File: src/rtl/in1_debounce.sv
`default_nettype none
// ============================================================================
//  Module   : in1_debounce
//  Purpose  : Synchronises a bouncy asynchronous input into the CLK domain,
//             debounces it with a 4-state FSM plus counter, and presents a
//             clean registered level with rise/fall event pulses and a Busy
//             flag for status logic.
//  Revision : 1.0  initial release
// ============================================================================
module in1_debounce #(
  parameter int DB_CYCLES = 4,
  parameter int CNT_W     = 3
) (
  input  logic CLK,
  input  logic RST,
  input  logic RawIn,
  output logic In1,
  output logic RisePulse,
  output logic FallPulse,
  output logic Busy
);

  typedef enum logic [1:0] {
    STABLE_LO = 2'd0,
    CHK_HI    = 2'd1,
    STABLE_HI = 2'd2,
    CHK_LO    = 2'd3
  } state_t;

  // Count value at which the candidate level has been seen on enough
  // consecutive samples (the entry sample plus DB_CYCLES more).
  localparam logic [CNT_W-1:0] CNT_LAST = CNT_W'(DB_CYCLES - 1);

  logic             sync1;
  logic             sync2;
  logic [CNT_W-1:0] cnt;
  state_t           state;

  // Two-flop synchroniser; only sync2 is ever used by the FSM.
  always_ff @(posedge CLK or negedge RST) begin
    if (!RST) begin
      sync1 <= 1'b0;
      sync2 <= 1'b0;
    end else begin
      sync1 <= RawIn;
      sync2 <= sync1;
    end
  end

  // Debounce FSM with registered level, pulse and busy outputs.
  always_ff @(posedge CLK or negedge RST) begin
    if (!RST) begin
      state     <= STABLE_LO;
      cnt       <= '0;
      In1       <= 1'b0;
      RisePulse <= 1'b0;
      FallPulse <= 1'b0;
      Busy      <= 1'b0;
    end else begin
      // Pulses are single-cycle: cleared unless set by a transition below.
      RisePulse <= 1'b0;
      FallPulse <= 1'b0;
      case (state)
        STABLE_LO: begin
          In1  <= 1'b0;
          Busy <= 1'b0;
          cnt  <= '0;
          if (sync2) begin
            state <= CHK_HI;
            Busy  <= 1'b1;
          end
        end
        CHK_HI: begin
          if (!sync2) begin
            // Candidate high level did not persist: drop it silently.
            state <= STABLE_LO;
            Busy  <= 1'b0;
            cnt   <= '0;
          end else if (cnt == CNT_LAST) begin
            state     <= STABLE_HI;
            In1       <= 1'b1;
            RisePulse <= 1'b1;
            Busy      <= 1'b0;
            cnt       <= '0;
          end else begin
            cnt <= cnt + CNT_W'(1);
          end
        end
        STABLE_HI: begin
          In1  <= 1'b1;
          Busy <= 1'b0;
          cnt  <= '0;
          if (!sync2) begin
            state <= CHK_LO;
            Busy  <= 1'b1;
          end
        end
        CHK_LO: begin
          if (sync2) begin
            // Candidate low level did not persist: stay high, no pulse.
            state <= STABLE_HI;
            Busy  <= 1'b0;
            cnt   <= '0;
          end else if (cnt == CNT_LAST) begin
            state     <= STABLE_LO;
            In1       <= 1'b0;
            FallPulse <= 1'b1;
            Busy      <= 1'b0;
            cnt       <= '0;
          end else begin
            cnt <= cnt + CNT_W'(1);
          end
        end
        default: begin
          // Any corrupted encoding returns to the safe low state.
          state <= STABLE_LO;
          In1   <= 1'b0;
          Busy  <= 1'b0;
          cnt   <= '0;
        end
      endcase
    end
  end

endmodule
`default_nettype wire

File: config.mk
export PLATFORM = ihp-sg13g2
export DESIGN_NAME = in1_debounce
export DESIGN_NICKNAME = d
export VERILOG_FILES = /design/src/rtl/in1_debounce.sv
export SDC_FILE = /design/constraint.sdc
export NUM_CORES = 1
export LEC_CHECK = 0
export BUFFER_PORTS_ARGS = -buffer_cell sg13g2_buf_1
export CAP_MARGIN = 25
export CELL_PAD_IN_SITES_DETAIL_PLACEMENT = 0
export CELL_PAD_IN_SITES_GLOBAL_PLACEMENT = 1
export CORE_AREA = 35 35 98 101
export DETAILED_ROUTE_END_ITERATION = 8
export DIE_AREA = 0 0 133 136
export PLACE_DENSITY = 0.46
export SLEW_MARGIN = 15
export SYNTH_ARGS = -nofsm -noshare
export SYNTH_HDL_FRONTEND = slang
export SYNTH_SLANG_ARGS = --single-unit
File: constraint.sdc
create_clock -name CLK -period 1.4 [get_ports CLK]
set_input_delay 0.28 -clock CLK [delete_from_list [all_inputs] [get_ports CLK]]
set_output_delay 0.28 -clock CLK [all_outputs]
set_load 0.005 [all_outputs]
* Word-level counts from Yosys, hierarchy flattened
Index checks and enable logic that the tools add are counted.
** Storage, ports and cells
- Register bits after elaboration :: 11
- Input port bits :: 3
- Output and inout bits :: 4
- Word-level logic and storage cells :: 52
** Operators by class
- Add/subtract/negate cells :: 1
- Equal/unequal tests :: 12
- Multiplexer cells :: 27
- Reduce and logical (&&, ||, !) cells :: 4
** Operators by type and width (number)
- $mux 1 :: 14
- $mux 2 :: 6
- $ne 2x2->1 const B :: 6
- $mux 3 :: 3
- $pmux 3 s3 :: 1
- $pmux 1 s4 :: 2
- $pmux 2 s4 :: 1
- $reduce_and 4->1 :: 2
- $ne 3x3->1 const B :: 2
- $eq 2x2->1 const B :: 2
- $add 3x1->3 const B :: 1
- $eq 3x2->1 const B :: 1
- $eq 2x1->1 const B :: 1
- $logic_not 2->1 :: 1
- $reduce_or 2->1 :: 1

* Logic depth before layout (Yosys ltp)
Gate-level depths: netlist (run 1).
- Word-level depth :: 4
- Gate-level depth with buffers :: 3
- Mapped depth without buffers :: 3

* Worst setup path after synthesis (run 1)
No wires, ideal clock.
- Path kind :: register -> register
- Start :: register cnt[0]
- End :: register state[1]
- Library setup time :: 118 ps
- Arrival :: 607 ps
- Data required time :: 1282 ps
- Path slack :: 675 ps
- Cell stages (with the launch flop) :: 4
- Buffers on the path :: 0
- Period minus slack after synthesis :: 725 ps
- Cells stage by stage :: dfrbpq_1 nand3b_1 or2_2 mux2_1
** On the way
- Word-level cells in the longest chain between the ends :: 3
- Elaborated cells between the ends (all ways) :: 4
- Classes of those cells :: eq/ne (3); reduce/logical (1)
** Ends and longest elaborated chain
- from (decl) :: line 36 : logic [CNT_W-1:0] cnt;
- from (signal assigned) :: line 86 : cnt <= cnt + CNT_W'(1);
- from (signal assigned) :: line 111 : cnt <= cnt + CNT_W'(1);
- $eq 3x2->1 (*) :: line 79, 104
- $ne 3x3->1 (no source line)
- $reduce_and 4->1 (no source line) (*)
- to (signal assigned) :: line 76 : state <= STABLE_LO;
- to (signal assigned) :: line 80 : state <= STABLE_HI;
- to (signal assigned) :: line 105 : state <= STABLE_LO;
- to (decl) :: line 37 : state_t state;
Mark *: on every way between the ends. The rest lies on a longest branch, timed or not.
A chain may end at the register's enable or synchronous reset.

* Worst setup path in the final report (run 1)
Same ends and word-level chain as after synthesis.

==> metrics.cfg, run 1 <==
[sta]
drv_fanout = 0
min_period_over_period_pct = 56.9
setup_viol = 0
maxSlewViolCount = 0
fin_skew_ns = 0.00761
rsz0062_at_grt = false
hold_viol = 0
tns_ns = 0
fin_crit_ns = 0.796
slew_headroom_pct = 90.8
max_freq_ghz = 1.26
worst-slew-pin-transition_ns = 0.230

[yosys]
synth.yosys.seq_area_share_pct = 69.6
synth_common_cells = 11 x dfrbpq_1, 3 x and2_1, 3 x nand2_1
syn_avg_cell_area_um2 = 22.8
yosys.cell_count.top_type = dfrbpq_1
synth_top_area_cell = dfrbpq_1
synth_area_leaders = dfrbpq_1 70%, and2_1 3.5%, nand3b_1 3.3%
synth.distinct_cells = 15
synth_top_area_share_pct = 69.6
synth-seq-cells = 11
synth_warnings = 1
syn_inst = 34
ys_dominant_reg_cell = dfrbpq_1
synth.net_count = 37
synthesis.area_um2 = 775

[place]
hpwl_um = 946
portBuffers = 6
routabilityCongestion = 0.473

[setup_path]
start_kind = flip-flop
crit_cells = 3
crit_buf_inv = 0
worstPathMaxFanout = 4
critPathCaptureType = flip-flop
worstRegToRegCells = 3
path_class = flip-flop to flip-flop
critPathTopFamily = simple AND/OR/NAND/NOR gates
required_ns = 1.45
cpMaxStageDelayCell = dfrbpq_1
crit_chain = nand3b_1 > or2_2 > mux2_1
arrival_ns = 0.84
critPathMaxStageDelay_ns = 0.23

[clocking]
cts_root_buffer = buf_2
cts_sinks = 11
cts_tree = built
clockBufferDepth = 2
clk_latency_ns = 0.17
clk_pin_slew_ns = 0.07
cts_buffers = 3
post-cts-setup-buffers = 0
cts_resized = 0
ctsHoldBuffers = 0
cts.htree.levels = 1

[floorplanning]
die_h_um = 136
start_util_pct = 20.4
rows = 16
io_pins = 7
dieArea_um2 = 18100
die_x_um = 133
coreArea_um2 = 3800
taps = 0

[power_and_ir_drop]
p_comb_share_pct = 15.5
netSwitchingPower_uw = 170
leakagePower_uw = 0.184
power_density_nw_per_um2 = 936
power_switching_share_pct = 21.1
internal-power_uw = 634
finalPower_uw = 804
power_frac_clock_pct = 13.8
pwr-share-seq_pct = 70.7
vdd_ir_drop_max_mv = 3.03

[drt]
wirelength_um = 1200
route.detailed.wl_per_inst_um = 26.7
dr.pass1.iters = 2
detail-route-antenna-nets = 0
metal4_length_um = 0
wl_metal3_um = 705
num_vias = 256
drc = 0
metal2_length_um = 497
drt_iter0_markers = 3
via_per_inst = 5.69

[global_routing]
grt_antenna_before_repair = 0
grt_usage_pct = 1.02
gr-total-overflow = 0
grt_pass1_wl_um = 1860
grt_max_degree = 9
grt_pass1_vias = 294

[cells_and_area]
syn2layout_area_growth_pct = 10.8
antenna_cells = 0
fin_nets = 49
drive_gt1_share_pct = 11.1
seqCellArea_um2 = 539
n_fill_cell = 277
multi_input_area_um2 = 225

[min_path]
holdPathStages = 1
min_path_type = input port to flip-flop

[status]
status = finished, final reports clean

[run]
max-cap-violations = 0

==> power groups by stage <==
stage | sequential, uW | combinational, uW | clock (uW)
floorplan | 566 | 86.8 | 0
global placement | 576 | 127 | 0
detailed placement | 578 | 127 | 0
CTS | 570 | 128 | 113
global route | 576 | 141 | 126
finish | 569 | 125 | 111
==> cells in the final DEF, fill, tap and decap left out, types with 2 or more instances in the layout <==
master / n
dfrbpq_1: 11
buf_1: 7
nand2_1: 3
inv_1: 3
and2_1: 3
buf_2: 3
nor2_1: 2
nand3b_1: 2
nor3_1: 2
a22oi_1: 2
==> logic make-up after synthesis <==
kind of cell              after synthesis  share of synthesized area, %
AOI/OAI and AO/OA                       2                          2.80
muxes                                   1                          2.34
and+or+nand+nor                        16                          20.1
xor gates and xnor gates                2                          3.75
buffers and inverters                   2                          1.41
DFF                                    11                          69.6
==> state kept, by name, indices dropped and copies added, names as in the netlist <==
register   cells
cnt            3
state          2
Busy           1
FallPulse      1
In1            1
RisePulse      1
sync1          1
sync2          1
==> metrics by stage <==
stage	util, %	setup slack (ns)	instances	cell area [um2]	hold slack, ns
2_1_floorplan	-	0.675	34	775	0.184
3_3_place_gp	21.7	0.566	41	826	0.187
3_5_place_dp	21.7	0.568	41	826	0.186
4_1_cts	22.6	0.597	45	858	0.179
5_1_grt	22.6	0.548	45	858	0.163
6_report	22.6	0.604	45	858	0.183
==> worst paths after layout <==
path / slack (ns) / endpoint / start
max in group asynchronous: 0.76 / Busy / RST
max reg2reg: 0.60 / state[1] / cnt[0]
min reg2reg: 0.20 / sync2 / sync1
min in group asynchronous: 0.33 / cnt[1] / RST
max: 0.60 / state[1] / cnt[0]
min: 0.18 / sync1 / RawIn
==> layer usage <==
layer / up-vias / part of all wire [%] / global-route usage [%]
Metal2: 112 / 41 / 1.62
Metal4: 0 / 0 / 0
Metal1: 144 / - / -
Metal5: - / 0 / 0
Metal3: 0 / 59 / 2.35
==> layout make-up <==
cell class | instances | share of cell area, %
flip-flops and latches | 11 | 62.8
multi-input cells | 21 | 26.2
repair buffers | 7 | 5.92
clock buffers | 3 | 3.17
inverters | 2 | 1.27
clock inverters | 1 | 0.634
No activity file was read; power rests on OpenSTA's default activity.
==> inputs of run 2 (changes only) <==
clock period = 0.8 ns   (was 1.4 ns; I/O delays follow)
==> run 2 against run 1 <==
Compared with the run above:
- hold slack lost 0.11 ns
- power grew 78%
- routed wire length shrank 6.5%
- final area grew 7.2%
==> metrics.cfg, run 2 (synthesis results as in run 1) <==
[power_and_ir_drop]
netSwitchingPower_uw = 290  ; +71%
pwr-share-seq_pct = 67.3  ; -3.4 points
internal-power_uw = 1140  ; +80%
power_frac_clock_pct = 12.7  ; -1.1 points
leakagePower_uw = 0.182  ; -1.2%
power_density_nw_per_um2 = 1550  ; +66%
power_switching_share_pct = 20.3  ; -0.83 points
p_comb_share_pct = 20.1  ; +4.6 points
vdd_ir_drop_max_mv = 5.39  ; +78%

[sta]
setup_viol = 0  ; unchanged
worst-slew-pin-transition_ns = 0.168  ; -0.0621 ns
min_period_over_period_pct = 92.9  ; +36 points
slew_headroom_pct = 93.3  ; +2.5 points
rsz0062_at_grt = false
tns_ns = 0  ; unchanged
drv_fanout = 0  ; unchanged
hold_viol = 0  ; unchanged
holdWs_ns = 0.0779  ; -0.105 ns
fin_crit_ns = 0.743  ; -0.0533 ns
maxSlewViolCount = 0  ; unchanged
fin_skew_ns = 0.00123  ; -0.00638 ns
max_freq_ghz = 1.35  ; +7.2%

[drt]
via_per_inst = 5.52  ; -3.0%
metal2_length_um = 441  ; -11%
drc = 0  ; unchanged
detail-route-antenna-nets = 0  ; unchanged
metal4_length_um = 9  ; +9 um
dr.pass1.iters = 4  ; +2
route.detailed.wl_per_inst_um = 22.5  ; -16%
num_vias = 276  ; +7.8%
wirelength_um = 1130  ; -6.5%
drt_iter0_markers = 1  ; -2
wl_metal3_um = 674  ; -4.4%

[setup_path]
r2r_start = sync2
path_class = flip-flop to flip-flop
arrival_ns = 0.78  ; -0.06 ns
reg2reg_to = cnt[2]
worstRegToRegCells = 2  ; -1
crit_chain = xor2_1 > and4_2
required_ns = 0.84  ; -0.61 ns
critPathCaptureType = flip-flop
critPathMaxStageDelay_ns = 0.22  ; about the same
cpMaxStageDelayCell = dfrbpq_2
regToRegSetupSlack_ns = 0.06  ; -0.55 ns
start_kind = flip-flop
worstPathMaxFanout = 5  ; +1

[global_routing]
grt_pass1_wl_um = 1720  ; -7.7%
grt_antenna_before_repair = 0  ; unchanged
grt_usage_pct = 0.952  ; -0.066 points
grt_max_degree = 9  ; unchanged
grt_pass1_vias = 290  ; -1.4%
gr-total-overflow = 0  ; unchanged

[min_path]
holdPathStages = 1  ; unchanged
min_from = RawIn
holdPathEnd = sync1
min_path_type = input port to flip-flop

[clocking]
cts_buffers = 3  ; unchanged
cts_root_buffer = buf_2
post-cts-setup-buffers = 0  ; unchanged
cts.htree.levels = 1  ; unchanged
cts_tree = built
ctsHoldBuffers = 0  ; unchanged
clk_latency_ns = 0.16  ; about the same
clockBufferDepth = 2  ; unchanged
cts_sinks = 11  ; unchanged
clk_pin_slew_ns = 0.06  ; about the same

[floorplanning]
start_util_pct = 20.4  ; unchanged
coreArea_um2 = 3800  ; unchanged
rows = 16  ; unchanged
die_x_um = 133  ; unchanged
dieArea_um2 = 18100  ; unchanged
io_pins = 7  ; unchanged
taps = 0  ; unchanged
die_h_um = 136  ; unchanged

[place]
routabilityCongestion = 0.466  ; -1.5%
hpwl_um = 927  ; -2.0%
portBuffers = 6  ; unchanged

[run]
max-cap-violations = 0  ; unchanged

[cells_and_area]
syn2layout_area_growth_pct = 18.7
fin_nets = 54  ; +10%
largest-register = cnt
drive_gt1_share_pct = 16.0  ; +4.9 points
top_regs = cnt: 3 flops, state: 2 flops
largest_register_ffs = 3  ; unchanged
layout.cells.most_common_list = 11 x buf_1, 10 x dfrbpq_1
layout_commonest_cell = buf_1
final_util_pct = 24.2  ; +1.6 points
antenna_cells = 0  ; unchanged

[status]
status = finished, final reports clean

[run 2: worst max path at each step]
stage / startpoint / end / slack [ns] / depth (start not counted)
2_1_floorplan: cnt[0] / state[1] / 0.07 / 3
3_3_place_gp: sync2 / cnt[2] / 0.04 / 2
3_5_place_dp: sync2 / cnt[2] / 0.04 / 2
4_1_cts: sync2 / cnt[2] / 0.02 / 2
5_1_grt: cnt[2] / state[1] / 0.005 / 3
6_report: sync2 / cnt[2] / 0.06 / 2
[run 2: power groups by stage]
stage	sequential, uW	combinational [uW]	clock [uW]
2_1_floorplan	990	152	0
3_3_place_gp	980	292	0
3_5_place_dp	974	287	0
4_1_cts	961	290	192
5_1_grt	967	322	210
6_report	960	287	181
[run 2: routing by layer]
metal   global-route usage [%]  vias to the layer above  share of wire, %
Metal1                       -                      155                 -
Metal2                    1.50                      119                39
Metal3                    2.21                        2                60
Metal4                       0                        0              0.80
Metal5                       0                        -                 0
[run 2: timing repair]
item,CTS,global route
resized for setup,0,2
hold endpoints to repair,0,0
setup endpoints to repair,0,3
[run 2: critical path: cells and delay by family, from the launching register on]
kind / cells / cell delay [ns]
and+or+nand+nor: 1 / 0.22
DFF: 1 / 0.22
xor gates and xnor gates: 1 / 0.19
[run 2: final cells by class]
cell class / instances / area, um2
sequential: 11 / 541
inverter: 2 / 10.9
clock inverter: 1 / 5.44
fill: 270 / 2880
timing repair buffer: 12 / 103
clock buffer: 3 / 27.2
multi-input combinational: 21 / 232
[run 2: stage by stage]
step           setup WS [ns]  cell area (um2)  total power (uW)  instances
2_1_floorplan         0.0747              775              1140         34
3_3_place_gp          0.0362              878              1270         46
3_5_place_dp          0.0442              878              1260         46
4_1_cts               0.0246              911              1440         50
5_1_grt              0.00453              920              1500         50
6_report              0.0571              920              1430         50
==> inputs of run 3 (changes only) <==
CORE_AREA = 20 20 83 86   (was 35 35 98 101)
DIE_AREA = 0 0 103 106   (was 0 0 133 136)
==> run 3 against run 2 <==
Compared with the run above:
- non-clock buffer count unchanged
- combinational power fell by 9.4%
- clock power is 4% higher
- worst setup slack worse by 0.0054 ns
- clock skew is 0.0019 ns higher
- sequential share of layout area rose by 1.5 points
- flip-flop and latch count did not move
- fmax fell by 0.73%
- highest routed layer unchanged
- routed wire length is 3.2% lower
- largest cell class unchanged
- core utilization decreased by 0.34 points
- critical path depth is 2 higher
- via count down 0.36%
==> metrics.cfg, run 3 (synthesis results as in run 1) <==
[setup_path]
critPathMaxStageDelay_ns = 0.21  ; about the same
cpMaxStageDelayCell = dfrbpq_2
critPathTopFamily = simple AND/OR/NAND/NOR gates
worstRegToRegCells = 4  ; +2
arrival_ns = 0.79  ; about the same
cpMostUsedCell = nand3b_1
critPathCaptureType = flip-flop
regToRegSetupSlack_ns = 0.05  ; about the same
crit_chain = nand3b_1 > buf_1 > nor3_1 > nand3b_1
start_kind = flip-flop
crit_buf_inv = 1  ; +1
reg2reg_to = In1
required_ns = 0.85  ; about the same
r2r_start = cnt[1]
path_class = flip-flop to flip-flop
worstPathMaxFanout = 3  ; -2

[drt]
dr.pass1.iters = 4  ; unchanged
wirelength_um = 1090  ; -3.2%
drt_iter0_markers = 18  ; +17
num_vias = 275  ; -0.36%
route.detailed.wl_per_inst_um = 21.8  ; -3.2%
drc = 0  ; unchanged
via_per_inst = 5.50  ; -0.36%
detail-route-antenna-nets = 0  ; unchanged

[floorplanning]
rows = 16  ; unchanged
taps = 0  ; unchanged
die_x_um = 103  ; -23%
dieArea_um2 = 10900  ; -40%
die_h_um = 106  ; -22%
io_pins = 7  ; unchanged
start_util_pct = 20.5  ; +0.16 points
coreArea_um2 = 3770  ; -0.76%

[cells_and_area]
largest-register = cnt
layout.cells.most_common_list = 11 x buf_1, 9 x dfrbpq_1, 4 x buf_2
drive_gt1_share_pct = 16.0  ; unchanged
largest_register_ffs = 3  ; unchanged
layout_commonest_cell = buf_1
n_fill_cell = 269  ; -0.37%
fin_nets = 54  ; unchanged
antenna_cells = 0  ; unchanged
top_regs = cnt: 3 flops, state: 2 flops
syn2layout_area_growth_pct = 16.2

[sta]
setup_viol = 0  ; unchanged
maxSlewViolCount = 0  ; unchanged
rsz0062_at_grt = false
worst-slew-pin-transition_ns = 0.167  ; -0.000991 ns
layout_setup_ws_ns = 0.0517  ; -0.00544 ns
drv_fanout = 0  ; unchanged
fin_crit_ns = 0.748  ; +0.00544 ns
fin_skew_ns = 0.00311  ; +0.00188 ns
hold_viol = 0  ; unchanged
max_freq_ghz = 1.34  ; -0.73%
tns_ns = 0  ; unchanged
slew_headroom_pct = 93.3  ; about the same
min_period_over_period_pct = 93.5  ; +0.68 points

[clocking]
cts.htree.levels = 1  ; unchanged
ctsHoldBuffers = 0  ; unchanged
cts_tree = built
clockBufferDepth = 2  ; unchanged
cts_root_buffer = buf_2
cts_buffers = 3  ; unchanged
clk_latency_ns = 0.16  ; about the same
cts_sinks = 11  ; unchanged
post-cts-setup-buffers = 0  ; unchanged
clk_pin_slew_ns = 0.06  ; about the same

[global_routing]
grt_pass1_wl_um = 1850  ; +7.6%
grt_usage_pct = 1.70  ; +0.74 points
grt_max_degree = 7  ; -2
grt_antenna_before_repair = 0  ; unchanged
gr-total-overflow = 0  ; unchanged
grt_pass1_vias = 303  ; +4.5%

[place]
hpwl_um = 879  ; -5.2%
pre_cts_slack_ns = 0.0547  ; +0.0105 ns
portBuffers = 6  ; unchanged
routabilityCongestion = 0.486  ; +4.4%

[min_path]
holdPathStages = 1  ; unchanged
min_from = RawIn
holdPathEnd = sync1
min_path_type = input port to flip-flop

[power_and_ir_drop]
power_density_nw_per_um2 = 1580  ; +2.0%
leakagePower_uw = 0.181  ; -0.94%
vdd_ir_drop_max_mv = 3.35  ; -38%

[run]
max-cap-violations = 0  ; unchanged

[status]
status = finished, final reports clean

run 3: changes by cell type in the layout (fill, tap and decap cells not counted):
| cell | change |
|---|---|
| buf_2 | +1 |
| buf_8 | -1 |
| dfrbpq_1 | -1 |
| dfrbpq_2 | +1 |
| nor3_1 | +1 |
| nor3_2 | -1 |
run 3: timing repair:
| item | CTS | global route |
|---|---|---|
| setup endpoints to repair | 0 | 4 |
| hold endpoints to repair | 0 | 0 |
| gates resized for setup | 0 | 2 |
run 3: worst max-delay path by stage:
stage                       from        to  slack [ns]  depth (start not counted)
after detailed placement   sync2    cnt[2]        0.05                          2
after global routing      cnt[1]       In1       0.002                          4
after global placement     sync2    cnt[2]        0.05                          2
after floorplan           cnt[0]  state[1]        0.07                          3
after CTS                  sync2    cnt[2]        0.02                          2
final                     cnt[1]       In1        0.05                          4
run 3: final cells by class:
type,instances,area [um2],area share (%)
clock inverter,1,5.44,0.605
timing repair buffer,12,88.9,9.88
inverter,2,10.9,1.21
multi-input combinational,21,225,25.0
sequential,11,543,60.3
clock buffer,3,27.2,3.02
run 3: report_power, final:
| part | internal, uW | switching [uW] |
|---|---|---|
| clock | 78.6 | 109 |
| combinational | 135 | 124 |
| sequential | 919 | 57.2 |
run 3: metrics by stage:
step | hold slack (ns) | instances | instance area, um2 | utilization, % | power (uW)
6_report | 0.0706 | 50 | 900 | 23.8 | 1420
4_1_cts | 0.0610 | 50 | 896 | 23.8 | 1440
2_1_floorplan | 0.184 | 34 | 775 | - | 1140
3_5_place_dp | 0.184 | 46 | 864 | 22.9 | 1250
3_3_place_gp | 0.186 | 46 | 864 | 22.9 | 1260
5_1_grt | 0.0436 | 50 | 900 | 23.8 | 1510
run 3: metal layers:
metal   vias up  wire, um  global-route usage, %
Metal1      158         -                      -
Metal5        -         0                      0
Metal2      115       524                   3.82
Metal3        2       557                   3.06
Metal4        0         7                      0
run 3: worst register-to-register path: stages (launching register included):
cell and delay (ns):
dfrbpq_2 0.21, nand3b_1 0.10, buf_1 0.10, nor3_1 0.13, nand3b_1 0.10
